==> src/rtl/cmd_seq_if.sv <==
// Command sequencer bus: host-side queue controls, sender handshake and status.
interface cmd_seq_if #(
  parameter int unsigned DEPTH = 8
);
  localparam int unsigned CW = $clog2(DEPTH) + 1;

  logic          wr_cmd;
  logic [15:0]   wr_data;
  logic          start;
  logic          abort;
  logic [15:0]   cmd;
  logic          snd_cmd;
  logic          cmd_snt;
  logic          resp_rdy;
  logic [7:0]    resp;
  logic          busy;
  logic          done;
  logic          err;
  logic          full;
  logic          empty;
  logic [CW-1:0] cnt;

  // Environment side: host, UART sender and response path
  modport master (
    output wr_cmd, wr_data, start, abort, cmd_snt, resp_rdy, resp,
    input  cmd, snd_cmd, busy, done, err, full, empty, cnt
  );

  // Sequencer side
  modport slave (
    input  wr_cmd, wr_data, start, abort, cmd_snt, resp_rdy, resp,
    output cmd, snd_cmd, busy, done, err, full, empty, cnt
  );
endinterface

==> src/rtl/cmd_sequencer.sv <==
// Queues 16-bit robot commands and issues them one at a time, waiting for
// the sender to finish and for a positive acknowledge before popping.
module cmd_sequencer #(
  parameter int unsigned DEPTH    = 8,
  parameter logic [23:0] TMO_CLKS = 24'd8_000_000,
  parameter logic [7:0]  POS_ACK  = 8'hA5
) (
  input  logic       clk,
  input  logic       rst_n,
  cmd_seq_if.slave   bus
);
  localparam int unsigned AW = $clog2(DEPTH);
  localparam int unsigned CW = AW + 1;

  typedef enum logic [2:0] {
    IDLE      = 3'd0,
    SEND      = 3'd1,
    WAIT_SNT  = 3'd2,
    WAIT_RESP = 3'd3,
    ERR       = 3'd4
  } state_t;

  state_t        state;
  logic [15:0]   mem [DEPTH];
  logic [AW-1:0] wr_ptr;
  logic [AW-1:0] rd_ptr;
  logic [23:0]   tmo;
  logic          push_c;
  logic          pop_c;
  logic [CW-1:0] cnt_nxt;

  // Push/pop qualification and next occupancy; abort discards everything
  always_comb begin
    push_c  = 1'b0;
    pop_c   = 1'b0;
    cnt_nxt = bus.cnt;
    if (bus.abort) begin
      cnt_nxt = '0;
    end else begin
      push_c  = bus.wr_cmd && !bus.full;
      pop_c   = (state == WAIT_RESP) && bus.resp_rdy && (bus.resp == POS_ACK);
      cnt_nxt = bus.cnt + CW'(push_c) - CW'(pop_c);
    end
  end

  // Circular pointers and registered occupancy flags
  always_ff @(posedge clk or negedge rst_n) begin
    if (!rst_n) begin
      wr_ptr    <= '0;
      rd_ptr    <= '0;
      bus.cnt   <= '0;
      bus.full  <= 1'b0;
      bus.empty <= 1'b1;
    end else begin
      if (bus.abort) begin
        wr_ptr <= '0;
        rd_ptr <= '0;
      end else begin
        if (push_c) wr_ptr <= wr_ptr + AW'(1);
        if (pop_c)  rd_ptr <= rd_ptr + AW'(1);
      end
      bus.cnt   <= cnt_nxt;
      bus.full  <= (cnt_nxt == CW'(DEPTH));
      bus.empty <= (cnt_nxt == '0);
    end
  end

  // Command storage; contents are only meaningful between the pointers
  always_ff @(posedge clk) begin
    if (push_c) mem[wr_ptr] <= bus.wr_data;
  end

  // Sequencing FSM with registered outputs and response timeout
  always_ff @(posedge clk or negedge rst_n) begin
    if (!rst_n) begin
      state       <= IDLE;
      tmo         <= '0;
      bus.cmd     <= 16'h0000;
      bus.snd_cmd <= 1'b0;
      bus.busy    <= 1'b0;
      bus.done    <= 1'b0;
      bus.err     <= 1'b0;
    end else begin
      bus.snd_cmd <= 1'b0;
      bus.done    <= 1'b0;
      if (bus.abort) begin
        state    <= IDLE;
        bus.busy <= 1'b0;
        bus.err  <= 1'b0;
      end else begin
        case (state)
          IDLE: begin
            if (bus.start && !bus.empty) begin
              state    <= SEND;
              bus.busy <= 1'b1;
            end
          end
          SEND: begin
            bus.cmd     <= mem[rd_ptr];
            bus.snd_cmd <= 1'b1;
            state       <= WAIT_SNT;
          end
          WAIT_SNT: begin
            if (bus.cmd_snt) begin
              state <= WAIT_RESP;
              tmo   <= '0;
            end
          end
          WAIT_RESP: begin
            if (bus.resp_rdy) begin
              if (bus.resp == POS_ACK) begin
                if (cnt_nxt != '0) begin
                  state <= SEND;
                end else begin
                  state    <= IDLE;
                  bus.busy <= 1'b0;
                  bus.done <= 1'b1;
                end
              end else begin
                state    <= ERR;
                bus.busy <= 1'b0;
                bus.err  <= 1'b1;
              end
            end else if (tmo == TMO_CLKS - 24'd1) begin
              state    <= ERR;
              bus.busy <= 1'b0;
              bus.err  <= 1'b1;
            end else if (tmo != '1) begin
              tmo <= tmo + 24'd1;
            end
          end
          ERR: begin
            if (bus.start) begin
              state    <= SEND;
              bus.busy <= 1'b1;
              bus.err  <= 1'b0;
            end
          end
          default: begin
            state    <= IDLE;
            bus.busy <= 1'b0;
            bus.err  <= 1'b0;
          end
        endcase
      end
    end
  end
endmodule
==> src/flat_wrapper.sv <==
// flat-port wrapper written by rule: the top's interface ports become plain ports
module cmd_sequencer_flat 
#(
  parameter int unsigned DEPTH    = 8,
  parameter logic [23:0] TMO_CLKS = 24'd8_000_000,
  parameter logic [7:0]  POS_ACK  = 8'hA5
)
  (clk, rst_n, bus_wr_cmd, bus_wr_data, bus_start, bus_abort, bus_cmd_snt, bus_resp_rdy, bus_resp, bus_cmd, bus_snd_cmd, bus_busy, bus_done, bus_err, bus_full, bus_empty, bus_cnt);
  cmd_seq_if #(.DEPTH(DEPTH)) bus_i ();
  input  logic clk;
  input  logic rst_n;
  input wire logic [$bits(bus_i.wr_cmd)-1:0] bus_wr_cmd;
  input wire logic [$bits(bus_i.wr_data)-1:0] bus_wr_data;
  input wire logic [$bits(bus_i.start)-1:0] bus_start;
  input wire logic [$bits(bus_i.abort)-1:0] bus_abort;
  input wire logic [$bits(bus_i.cmd_snt)-1:0] bus_cmd_snt;
  input wire logic [$bits(bus_i.resp_rdy)-1:0] bus_resp_rdy;
  input wire logic [$bits(bus_i.resp)-1:0] bus_resp;
  output wire logic [$bits(bus_i.cmd)-1:0] bus_cmd;
  output wire logic [$bits(bus_i.snd_cmd)-1:0] bus_snd_cmd;
  output wire logic [$bits(bus_i.busy)-1:0] bus_busy;
  output wire logic [$bits(bus_i.done)-1:0] bus_done;
  output wire logic [$bits(bus_i.err)-1:0] bus_err;
  output wire logic [$bits(bus_i.full)-1:0] bus_full;
  output wire logic [$bits(bus_i.empty)-1:0] bus_empty;
  output wire logic [$bits(bus_i.cnt)-1:0] bus_cnt;
  assign bus_i.wr_cmd = bus_wr_cmd;
  assign bus_i.wr_data = bus_wr_data;
  assign bus_i.start = bus_start;
  assign bus_i.abort = bus_abort;
  assign bus_i.cmd_snt = bus_cmd_snt;
  assign bus_i.resp_rdy = bus_resp_rdy;
  assign bus_i.resp = bus_resp;
  assign bus_cmd = bus_i.cmd;
  assign bus_snd_cmd = bus_i.snd_cmd;
  assign bus_busy = bus_i.busy;
  assign bus_done = bus_i.done;
  assign bus_err = bus_i.err;
  assign bus_full = bus_i.full;
  assign bus_empty = bus_i.empty;
  assign bus_cnt = bus_i.cnt;
  cmd_sequencer #(.DEPTH(DEPTH), .TMO_CLKS(TMO_CLKS), .POS_ACK(POS_ACK)) u_core (.clk(clk), .rst_n(rst_n), .bus(bus_i));
endmodule
==> config.mk <==
export PLATFORM = asap7
export DESIGN_NAME = cmd_sequencer_flat
export DESIGN_NICKNAME = d
export VERILOG_FILES = /design/src/rtl/cmd_seq_if.sv /design/src/rtl/cmd_sequencer.sv /design/src/flat_wrapper.sv
export SDC_FILE = /design/constraint.sdc
export NUM_CORES = 1
export LEC_CHECK = 0
export ABC_AREA = 1
export ABC_CLOCK_PERIOD_IN_PS = 320
export BUFFER_PORTS_ARGS = -buffer_cell BUFx2_ASAP7_75t_R
export CORE_AREA = 1 1 17 17.2
export CORNER = BC
export DETAILED_ROUTE_END_ITERATION = 8
export DIE_AREA = 0 0 18 18.2
export PLACE_DENSITY = 0.76
export SYNTH_ARGS = -nofsm -noshare
export SYNTH_HDL_FRONTEND = slang
export SYNTH_SLANG_ARGS = --single-unit
==> constraint.sdc <==
# times in ps, capacitances in fF
create_clock -name clk -period 320 [get_ports clk]
set_clock_uncertainty 20 [all_clocks]
set_input_delay 0 -clock clk [delete_from_list [all_inputs] [get_ports clk]]
set_output_delay 0 -clock clk [all_outputs]
set_load 2 [all_outputs]
==> results of run 1 <==
cell type report:
cell class / instances / area [sq um]
fillers: 1299 / 86.2
multi-input cells: 705 / 69.8
flip-flops and latches: 187 / 59.7
repair buffers: 281 / 21.3
clock buffers: 18 / 3.81
inverters: 81 / 3.76
well taps: 118 / 3.44
clock inverters: 14 / 3.22
tie cells: 59 / 2.58
timing repair:
item	4_1_cts	5_1_grt
resized for setup	0	2
endpoints found under the setup margin	0	2
hold buffers	192	0
setup buffers	0	4
hold endpoints to repair	229	0
how the worst max path moves through the flow:
stage,endpoint
6_report,u_core.state[0]$_DFFE_PN0P_
2_1_floorplan,u_core.state[0]$_DFFE_PN0P_
3_3_place_gp,u_core.state[0]$_DFFE_PN0P_
5_1_grt,u_core.bus.busy$_DFFE_PN0P_
3_5_place_dp,u_core.state[0]$_DFFE_PN0P_
4_1_cts,u_core.bus.busy$_DFFE_PN0P_
stage by stage:
stage | util (%) | cell area (sq um)
6_report | 66.0 | 168
5_1_grt | 66.0 | 168
4_1_cts | 65.8 | 167
3_5_place_dp | 57.5 | 146
3_3_place_gp | 57.5 | 146
2_1_floorplan | - | 140
cells by family after synthesis:
| logic type | after synthesis |
|---|---|
| other | 1 |
| xor gates and xnor gates | 4 |
| buffers and inverters | 139 |
| DFF | 187 |
| and+or+nand+nor | 339 |
| adders and majority gates | 1 |
| AOI/OAI and AO/OA | 361 |
synthesized netlist by cell type (2+ instances only):
cell	instances	share of area [%]
NAND2x1	205	13
AO21x1	140	8.9
OA21x2	132	9.8
DFFHQNx1	128	27
INVx1	74	2.4
DFFASRHQNx1	59	16
OAI21x1	59	5.0
BUFx2	53	2.8
AND3x1	38	2.4
NOR2x1	30	1.9
AND2x2	20	1.3
NAND3x1	20	2.3
OAI22x1	17	1.8
AOI21x1	10	0.85
AND4x1	5	0.37
NAND2x2	5	0.53
INVx2	4	0.17
NOR2x2	4	0.42
BUFx3	3	0.19
XOR2x2	3	0.35
AND3x2	2	0.15
NOR3x1	2	0.23
OR4x1	2	0.15
OR5x1	2	0.17
worst reg2reg max path: cells and delay by family, from the launching register on:
kind / cells / stage delay (ps)
flops: 1 / 46
compound gates: 4 / 60
fa+ha+maj: 1 / 19
buf+inv: 2 / 20
simple gates: 10 / 137
report_power, final:
part,switching (mW),total (mW),internal (mW)
registers,0.162,1.33,1.17
logic,0.511,1.08,0.571
clock network,0.417,0.804,0.388
flip-flops by register name, indices dropped and copies added, names as in the netlist:
name / count
u_core.bus.busy: 1
u_core.bus.cmd: 16
u_core.bus.cnt: 4
u_core.bus.done: 1
u_core.bus.empty: 1
u_core.bus.err: 1
u_core.bus.full: 1
u_core.bus.snd_cmd: 1
u_core.mem: 128
u_core.rd_ptr: 3
u_core.state: 3
u_core.tmo: 24
u_core.wr_ptr: 3
metal layers:
layer	part of all wire (%)	track usage, %	up-vias
M1	-	-	3976
M4	10	2.36	74
M3	51	22.4	579
M2	37	24.5	5555
M7	0.21	0.123	-
M5	1.7	2.04	4
M6	0	0	4
==> impl_metrics.json, run 1 <==
{
  "cp-startpoint": "u_core.state[1]$_DFFE_PN0P_",
  "cts_buffer_depth": 2,
  "hpwl_microns": 1660,
  "grt_max_degree": 67,
  "crit_slowest_cell": "DFFASRHQNx1",
  "core_area_sq_um": 254,
  "place_inst": 1235,
  "port_buffers": 56,
  "yosysSeqAreaShare_pct": 43.4,
  "synth_warnings": 1,
  "cts-buffers-inserted": 17,
  "rr_startpoint": "u_core.state[1]$_DFFE_PN0P_",
  "grt_overflow": 0,
  "hold_path_class": "in2reg",
  "cts_root_buffer": "BUFx4",
  "tritoncts": "done",
  "synth_ff_type": "DFFHQNx1",
  "grt_pass1_vias": 9396,
  "crit_fanout": 4,
  "holdPathStages": 8,
  "end_kind": "flop",
  "synthArstFlopShare_pct": 31.6,
  "path_clk_slew_ps": 18,
  "synth_comb_area_leader": "compound AO/OA/AOI/OAI gates",
  "tns_ps": 0,
  "cpPeakStageDelay_ps": 46,
  "ys_seq_elements": 187,
  "pre_cts_slack_ps": 4.34,
  "clkSinkCount": 187,
  "synth_cells": 1032,
  "setup_viol_count_final": 0,
  "cp_top_family": "simple AND/OR/NAND/NOR gates",
  "hold_violations": 0,
  "worstPathArrival_ps": 346,
  "hold_start": "bus_wr_data[8]",
  "drive_gt1_share_pct": 36.7,
  "core.rowCount": 59,
  "synth_compound_area_share_pct": 26.6,
  "path_buf_inv": 2,
  "synth_xor_area_share_pct": 0.466,
  "power_leakage_nw": 103,
  "finalPower_mw": 3.22,
  "route.m3.wl_microns": 1430,
  "rr_endpoint": "u_core.state[0]$_DFFE_PN0P_",
  "chipHeight_microns": 18.2,
  "r2r_slack_ps": 6,
  "htree_num_levels": 4,
  "grt_pass1_wl_microns": 4520,
  "die_x_microns": 18,
  "antenna_cells": 0,
  "ios": 57,
  "synthAdderAreaFrac_pct": 0.148,
  "vias": 10200,
  "outcome": "complete, no violations",
  "path_class": "reg2reg",
  "finalCriticalPeriod_ps": 314,
  "fmax_mhz": 3190,
  "maxCapViolCount": 0,
  "tightest_slew_ps": 171,
  "ant_nets": 0,
  "syn_area_sq_um": 138,
  "yosys.area_share.simple_pct": 23.3,
  "rr_worst_depth": 17,
  "start_util_pct": 54.2,
  "fin_crit_sh_pct": 98.1,
  "crit_required_ps": 352,
  "synth.distinct_cells": 39,
  "slew_headroom_pct": 46.5,
  "drtIter0Drc": 111,
  "m4_length_microns": 291,
  "syn2layout_area_growth_pct": 21.9,
  "avgSynthCellArea_sq_um": 0.133,
  "drt-pass1-iter-count": 4,
  "insertion_delay_ps": 65,
  "cpMostUsedCell": "NOR2x1",
  "cp-start-kind": "flop",
  "route.detailed.drc": 0,
  "instances_no_fill": 1463,
  "powerDensity_nw_per_um2": 19200,
  "crit_chain": "NOR2x1 > AND2x4 > NAND3x2 > NOR2x2 > NOR2x1 > NOR2x1 > FAx1 > INVx1 > NAND2x1 > AND2x2 > OA21x2 > NOR2x1 > INVx1 > AOI21x1 > AOI21x1 > NOR2x1 > OAI21x1",
  "final_nets": 1364,
  "cp_num_cells": 17,
  "gp_congestion": 0.555,
  "slew_violations": 0,
  "finalWirelength_microns": 2810,
  "routed_via_density": 6.97,
  "die_area_sq_um": 328,
  "hold_path_end": "u_core.mem[4][8]$_DFFE_PP_",
  "grt_usage_pct": 10.6,
  "mostFrequentLayoutCell": "BUFx2",
  "vdd_drop_max_uv": 8820,
  "fin_ws_ps": 6.11,
  "fin_hold_ws_ps": 0.946,
  "drt-wirelength-per-cell_microns": 1.92,
  "final_cell_mix": "BUFx2 (248), NAND2x1 (205), AO21x1 (140), OA21x2 (132), DFFHQNx1 (128)",
  "wl_m2_microns": 1030
}
Note: power is estimated with default switching activity, not from simulation.
==> run 2: changes to the inputs <==
Settings changed: CORE_AREA 1 1 17 17.2 to 1 1 19.7 19.9, DIE_AREA 0 0 18 18.2 to 0 0 20.7 20.9, PLACE_DENSITY 0.76 to 0.59.
==> impl_metrics.json, run 2 (synthesis results as in run 1) <==
{
  "crit_slowest_cell": "DFFASRHQNx1",
  "regMostFlops": "u_core.mem",
  "reg.largest.list": "u_core.mem (128), u_core.tmo (24), u_core.bus.cmd (16)",
  "powerDensity_nw_per_um2": 19200,
  "cp-start-kind": "flop",
  "cts_root_buffer": "BUFx4",
  "path_class": "reg2reg",
  "slew_headroom_pct": 53.0,
  "drt-wirelength-per-cell_microns": 1.98,
  "core_area_sq_um": 347,
  "start_util_pct": 39.6,
  "cpPeakStageDelay_ps": 45,
  "cpMostUsedCell": "NOR2x1",
  "crit_chain": "NOR2x1 > AND2x4 > NAND3x1 > NOR2x1 > NOR2x1 > NOR2x1 > FAx1 > NOR2x1 > BUFx2 > NOR2x1 > INVx1 > AOI21x1 > OAI21x1 > AOI21x1 > NAND2x1 > NAND2x1",
  "tightest_slew_ps": 150,
  "insertion_delay_ps": 66,
  "hpwl_microns": 1770,
  "end_kind": "flop",
  "drtIter0Drc": 151,
  "cts-buffers-inserted": 17,
  "fin_ws_ps": 4.92,
  "cts_buffer_depth": 2,
  "finalCriticalPeriod_ps": 315,
  "grt_usage_pct": 8.45,
  "port_buffers": 56,
  "drt-pass1-iter-count": 4,
  "die_x_microns": 20.7,
  "pre_cts_slack_ps": 4.97,
  "crit_fanout": 4,
  "path_clk_slew_ps": 15,
  "vias": 10000,
  "drive_gt1_share_pct": 37.0,
  "fin_crit_sh_pct": 98.5,
  "place_inst": 1256,
  "hold_start": "bus_wr_data[3]",
  "gp_congestion": 0.562,
  "route.detailed.drc": 0,
  "syn2layout_area_growth_pct": 22.8,
  "power_leakage_nw": 103,
  "hold_path_class": "in2reg",
  "setup_viol_count_final": 0,
  "instances_no_fill": 1491,
  "clkSinkCount": 187,
  "fmax_mhz": 3170,
  "grt_pass1_wl_microns": 4700,
  "tritoncts": "done",
  "antenna_cells": 0,
  "grt_overflow": 0,
  "ant_nets": 0,
  "maxCapViolCount": 0,
  "cp-startpoint": "u_core.state[0]$_DFFE_PN0P_",
  "finalWirelength_microns": 2960,
  "grt_pass1_vias": 9358,
  "core.rowCount": 69,
  "largest_reg_flops": 128,
  "grt_max_degree": 66,
  "final_cell_mix": "BUFx2 (254), NAND2x1 (205), AO21x1 (140), OA21x2 (132), DFFHQNx1 (128)",
  "fin_hold_ws_ps": 4.53,
  "htree_num_levels": 4,
  "rsz0062_at_grt": "yes",
  "final_nets": 1372,
  "crit_required_ps": 352,
  "routed_via_density": 6.72,
  "slew_violations": 0,
  "rr_startpoint": "u_core.state[0]$_DFFE_PN0P_",
  "outcome": "complete, no violations",
  "die_area_sq_um": 433,
  "mostFrequentLayoutCell": "BUFx2",
  "hold_violations": 0,
  "worstPathArrival_ps": 347,
  "chipHeight_microns": 20.9,
  "vdd_drop_max_uv": 6550,
  "ios": 57
}
run 2: cell types whose count changed in the layout (fill, tap and decap cells not counted), sizes merged:
cell  change
BUF      +12
INV       -4
run 2: through the flow:
stage	cell area (sq um)	TNS [ps]	power, mW	util (%)
floorplan	140	0	2.17	-
global placement	147	0	2.34	42.2
detailed placement	147	0	2.35	42.2
CTS	168	0	3.24	48.5
global route	169	-11.0	3.35	48.6
finish	169	0	3.24	48.6
run 2: timing repair:
action                                 4_1_cts  5_1_grt
setup buffers                                0        5
gates resized for setup                      0        1
setup endpoints to repair                    0        2
endpoints found under the hold margin      230        1
hold buffers                               197        1
run 2: path summary, 6_finish.rpt:
kind	to	slack, ps	depth (start not counted)
max reg2reg	u_core.bus.busy$_DFFE_PN0P_	5	16
max	u_core.bus.busy$_DFFE_PN0P_	5	16
min	u_core.mem[6][3]$_DFFE_PP_	5	8
min in group asynchronous	u_core.bus.cnt[2]$_DFF_PN0_	6	8
max in group asynchronous	u_core.wr_ptr[0]$_DFFE_PN0P_	210	9
min reg2reg	u_core.bus.cmd[9]$_DFFE_PN0P_	20	1
run 2: where the power goes:
| group | switching [mW] | internal (mW) |
|---|---|---|
| clock | 0.389 | 0.446 |
| combinational | 0.505 | 0.570 |
| sequential | 0.161 | 1.17 |
| total | 1.06 | 2.19 |
run 2: final cells by class:
class,count,area [sq um]
Timing Repair Buffer,289,21.8
Clock inverter,10,2.62
Clock buffer,22,4.71
Multi-Input combinational cell,705,69.6
Sequential cell,187,59.7
Tap cell,138,4.02
Fill cell,1814,178
Inverter,81,3.78
Tie cell,59,2.58
run 2: per-layer routing:
| metal | track usage, % | wire length, microns | part of all wire (%) | vias up |
|---|---|---|---|---|
| M7 | 0 | 0 | 0 | - |
| M6 | 0 | 0 | 0 | 0 |
| M5 | 1.85 | 51 | 1.7 | 0 |
| M4 | 1.47 | 155 | 5.2 | 59 |
| M3 | 17.5 | 1470 | 50 | 357 |
| M2 | 20.2 | 1280 | 43 | 5607 |
| M1 | - | - | - | 3993 |
run 2: worst max-delay path: cells and delay by family, from the launching register on:
family,cells,cell delay (ps)
adder cells (fa/ha/maj),1,34
AND/OR/NAND/NOR,10,130
buffers and inverters,2,24
AO/OA/AOI/OAI,3,46
flip-flops,1,45
==> run 3: changes to the inputs <==
Settings changed: RECOVER_POWER set to 50.
==> impl_metrics.json, run 3 (synthesis results as in run 1) <==
{
  "final_cell_mix": "BUFx2 (263), NAND2x1 (205), AO21x1 (140), OA21x2 (132), DFFHQNx1 (128)",
  "ant_nets": 0,
  "rsz0062_at_grt": "yes",
  "ios": 57,
  "hold_violations": 0,
  "pre_cts_slack_ps": 4.97,
  "hpwl_microns": 1770,
  "grt_pass1_wl_microns": 4700,
  "fin_hold_ws_ps": 4.30,
  "rr_worst_depth": 16,
  "p_int_mw": 2.19,
  "fin_area_sq_um": 169,
  "placed_area_sq_um": 147,
  "end_kind": "flop",
  "rr_endpoint": "u_core.bus.busy$_DFFE_PN0P_",
  "path_class": "reg2reg",
  "seq_area_sq_um": 59.7,
  "slew_headroom_pct": 35.8,
  "cp-start-kind": "flop",
  "fillers": 1823,
  "regMostFlops": "u_core.mem",
  "drt-pass1-iter-count": 4,
  "outcome": "complete, no violations",
  "finalWirelength_microns": 2950,
  "clkSinkCount": 187,
  "crit_fanout": 4,
  "busiest_layer": "M2",
  "m3_usage_pct": 17.5,
  "drt-wirelength-per-cell_microns": 1.98,
  "worstPathArrival_ps": 348,
  "start_util_pct": 39.6,
  "routed_via_density": 6.71,
  "use_m2_pct": 20.2,
  "tns_ps": 0,
  "critPathCapture": "u_core.bus.busy$_DFFE_PN0P_",
  "grt_usage_pct": 8.45,
  "slew_violations": 0,
  "chipHeight_microns": 20.9,
  "fmax_mhz": 3170,
  "hold_path_class": "in2reg",
  "crit_required_ps": 352,
  "p_sw_share_pct": 32.5,
  "vias": 10000,
  "vdd_drop_max_uv": 6550,
  "combPwrFrac_pct": 33.3,
  "grt_pass1_vias": 9358,
  "final_nets": 1372,
  "setup_viol_count_final": 0,
  "reg.largest.list": "u_core.mem (128), u_core.tmo (24), u_core.bus.cmd (16)",
  "largest_reg_flops": 128,
  "cts_root_buffer": "BUFx4",
  "die_x_microns": 20.7,
  "drive_gt1_share_pct": 37.0,
  "cts-buffers-inserted": 17,
  "r2r_slack_ps": 4,
  "multi_input_comb_area_sq_um": 69.6,
  "finalCriticalPeriod_ps": 316,
  "rr_startpoint": "u_core.state[0]$_DFFE_PN0P_",
  "finalPower_mw": 3.25,
  "core.rowCount": 69,
  "die_area_sq_um": 433,
  "p_seq_share_pct": 41.0,
  "antenna_cells": 0,
  "fin_crit_sh_pct": 98.7,
  "tightest_slew_ps": 205,
  "route.detailed.drc": 0,
  "path_clk_slew_ps": 15,
  "grt_max_degree": 66,
  "htree_num_levels": 4,
  "tritoncts": "done",
  "use_m4_pct": 1.47,
  "gp_congestion": 0.562,
  "insertion_delay_ps": 66,
  "grt_overflow": 0,
  "powerDensity_nw_per_um2": 19300,
  "cp-startpoint": "u_core.state[0]$_DFFE_PN0P_",
  "maxCapViolCount": 0,
  "clkPwrFrac_pct": 25.7,
  "fin_util_pct": 48.6,
  "fin_ws_ps": 4.15,
  "syn2layout_area_growth_pct": 22.6,
  "instances_no_fill": 1491,
  "mostFrequentLayoutCell": "BUFx2",
  "cts_buffer_depth": 2,
  "drtIter0Drc": 145,
  "core_area_sq_um": 347,
  "port_buffers": 56,
  "power_leakage_nw": 103,
  "place_inst": 1256,
  "p_sw_mw": 1.05
}
[run 3: worst min path at each step]
stage	cells past startpoint	slack, ps	from	end
CTS	8	0.09	bus_wr_data[9]	u_core.mem[4][9]$_DFFE_PP_
floorplan	0	-46	rst_n	u_core.bus.empty$_DFF_PN1_
global route	8	2	bus_wr_data[3]	u_core.mem[6][3]$_DFFE_PP_
finish	8	4	bus_wr_data[3]	u_core.mem[6][3]$_DFFE_PP_
detailed placement	2	6	bus_abort	u_core.bus.cnt[1]$_DFF_PN0_
global placement	2	6	bus_abort	u_core.bus.cnt[1]$_DFF_PN0_
[run 3: worst max-delay path, stage by stage (launching register included)]
cell and delay (ps):
DFFASRHQNx1 45, NOR2x1 16, AND2x4 20, NAND3x1 17, NOR2x1 14, NOR2x1 13
NOR2x1 13, FAx1 35, NOR2x1 10, BUFx2 17, NOR2x1 8, INVx1 7
AOI21x1 19, OAI21x1 16, AOI21x1 11, NAND2x1 8, NAND2x1 10
[run 3: routing by layer]
| layer | vias to the layer above | wire length (microns) |
|---|---|---|
| M7 | - | 0 |
| M6 | 0 | 0 |
| M5 | 0 | 51 |
| M4 | 57 | 157 |
| M3 | 357 | 1470 |
| M2 | 5598 | 1270 |
| M1 | 3993 | - |
[run 3: what timing repair did]
item,in CTS,in global routing
gates resized for setup,0,1
hold buffers,197,1
setup buffers,0,5
endpoints found under the hold margin,230,1
setup endpoints to repair,0,2
[run 3: layout make-up]
cell class | instances | area share, %
Multi-Input combinational cell | 705 | 41.3
Sequential cell | 187 | 35.4
Timing Repair Buffer | 289 | 12.8
Clock buffer | 22 | 2.79
Tap cell | 138 | 2.39
Inverter | 81 | 2.24
Clock inverter | 10 | 1.56
Tie cell | 59 | 1.53
[run 3: power by group through the flow]
stage,sequential (mW),clock (mW),combinational [mW]
2_1_floorplan,1.34,0,0.823
3_3_place_gp,1.36,0,0.984
3_5_place_dp,1.36,0,0.988
4_1_cts,1.33,0.846,1.06
5_1_grt,1.34,0.873,1.13
6_report,1.33,0.835,1.08
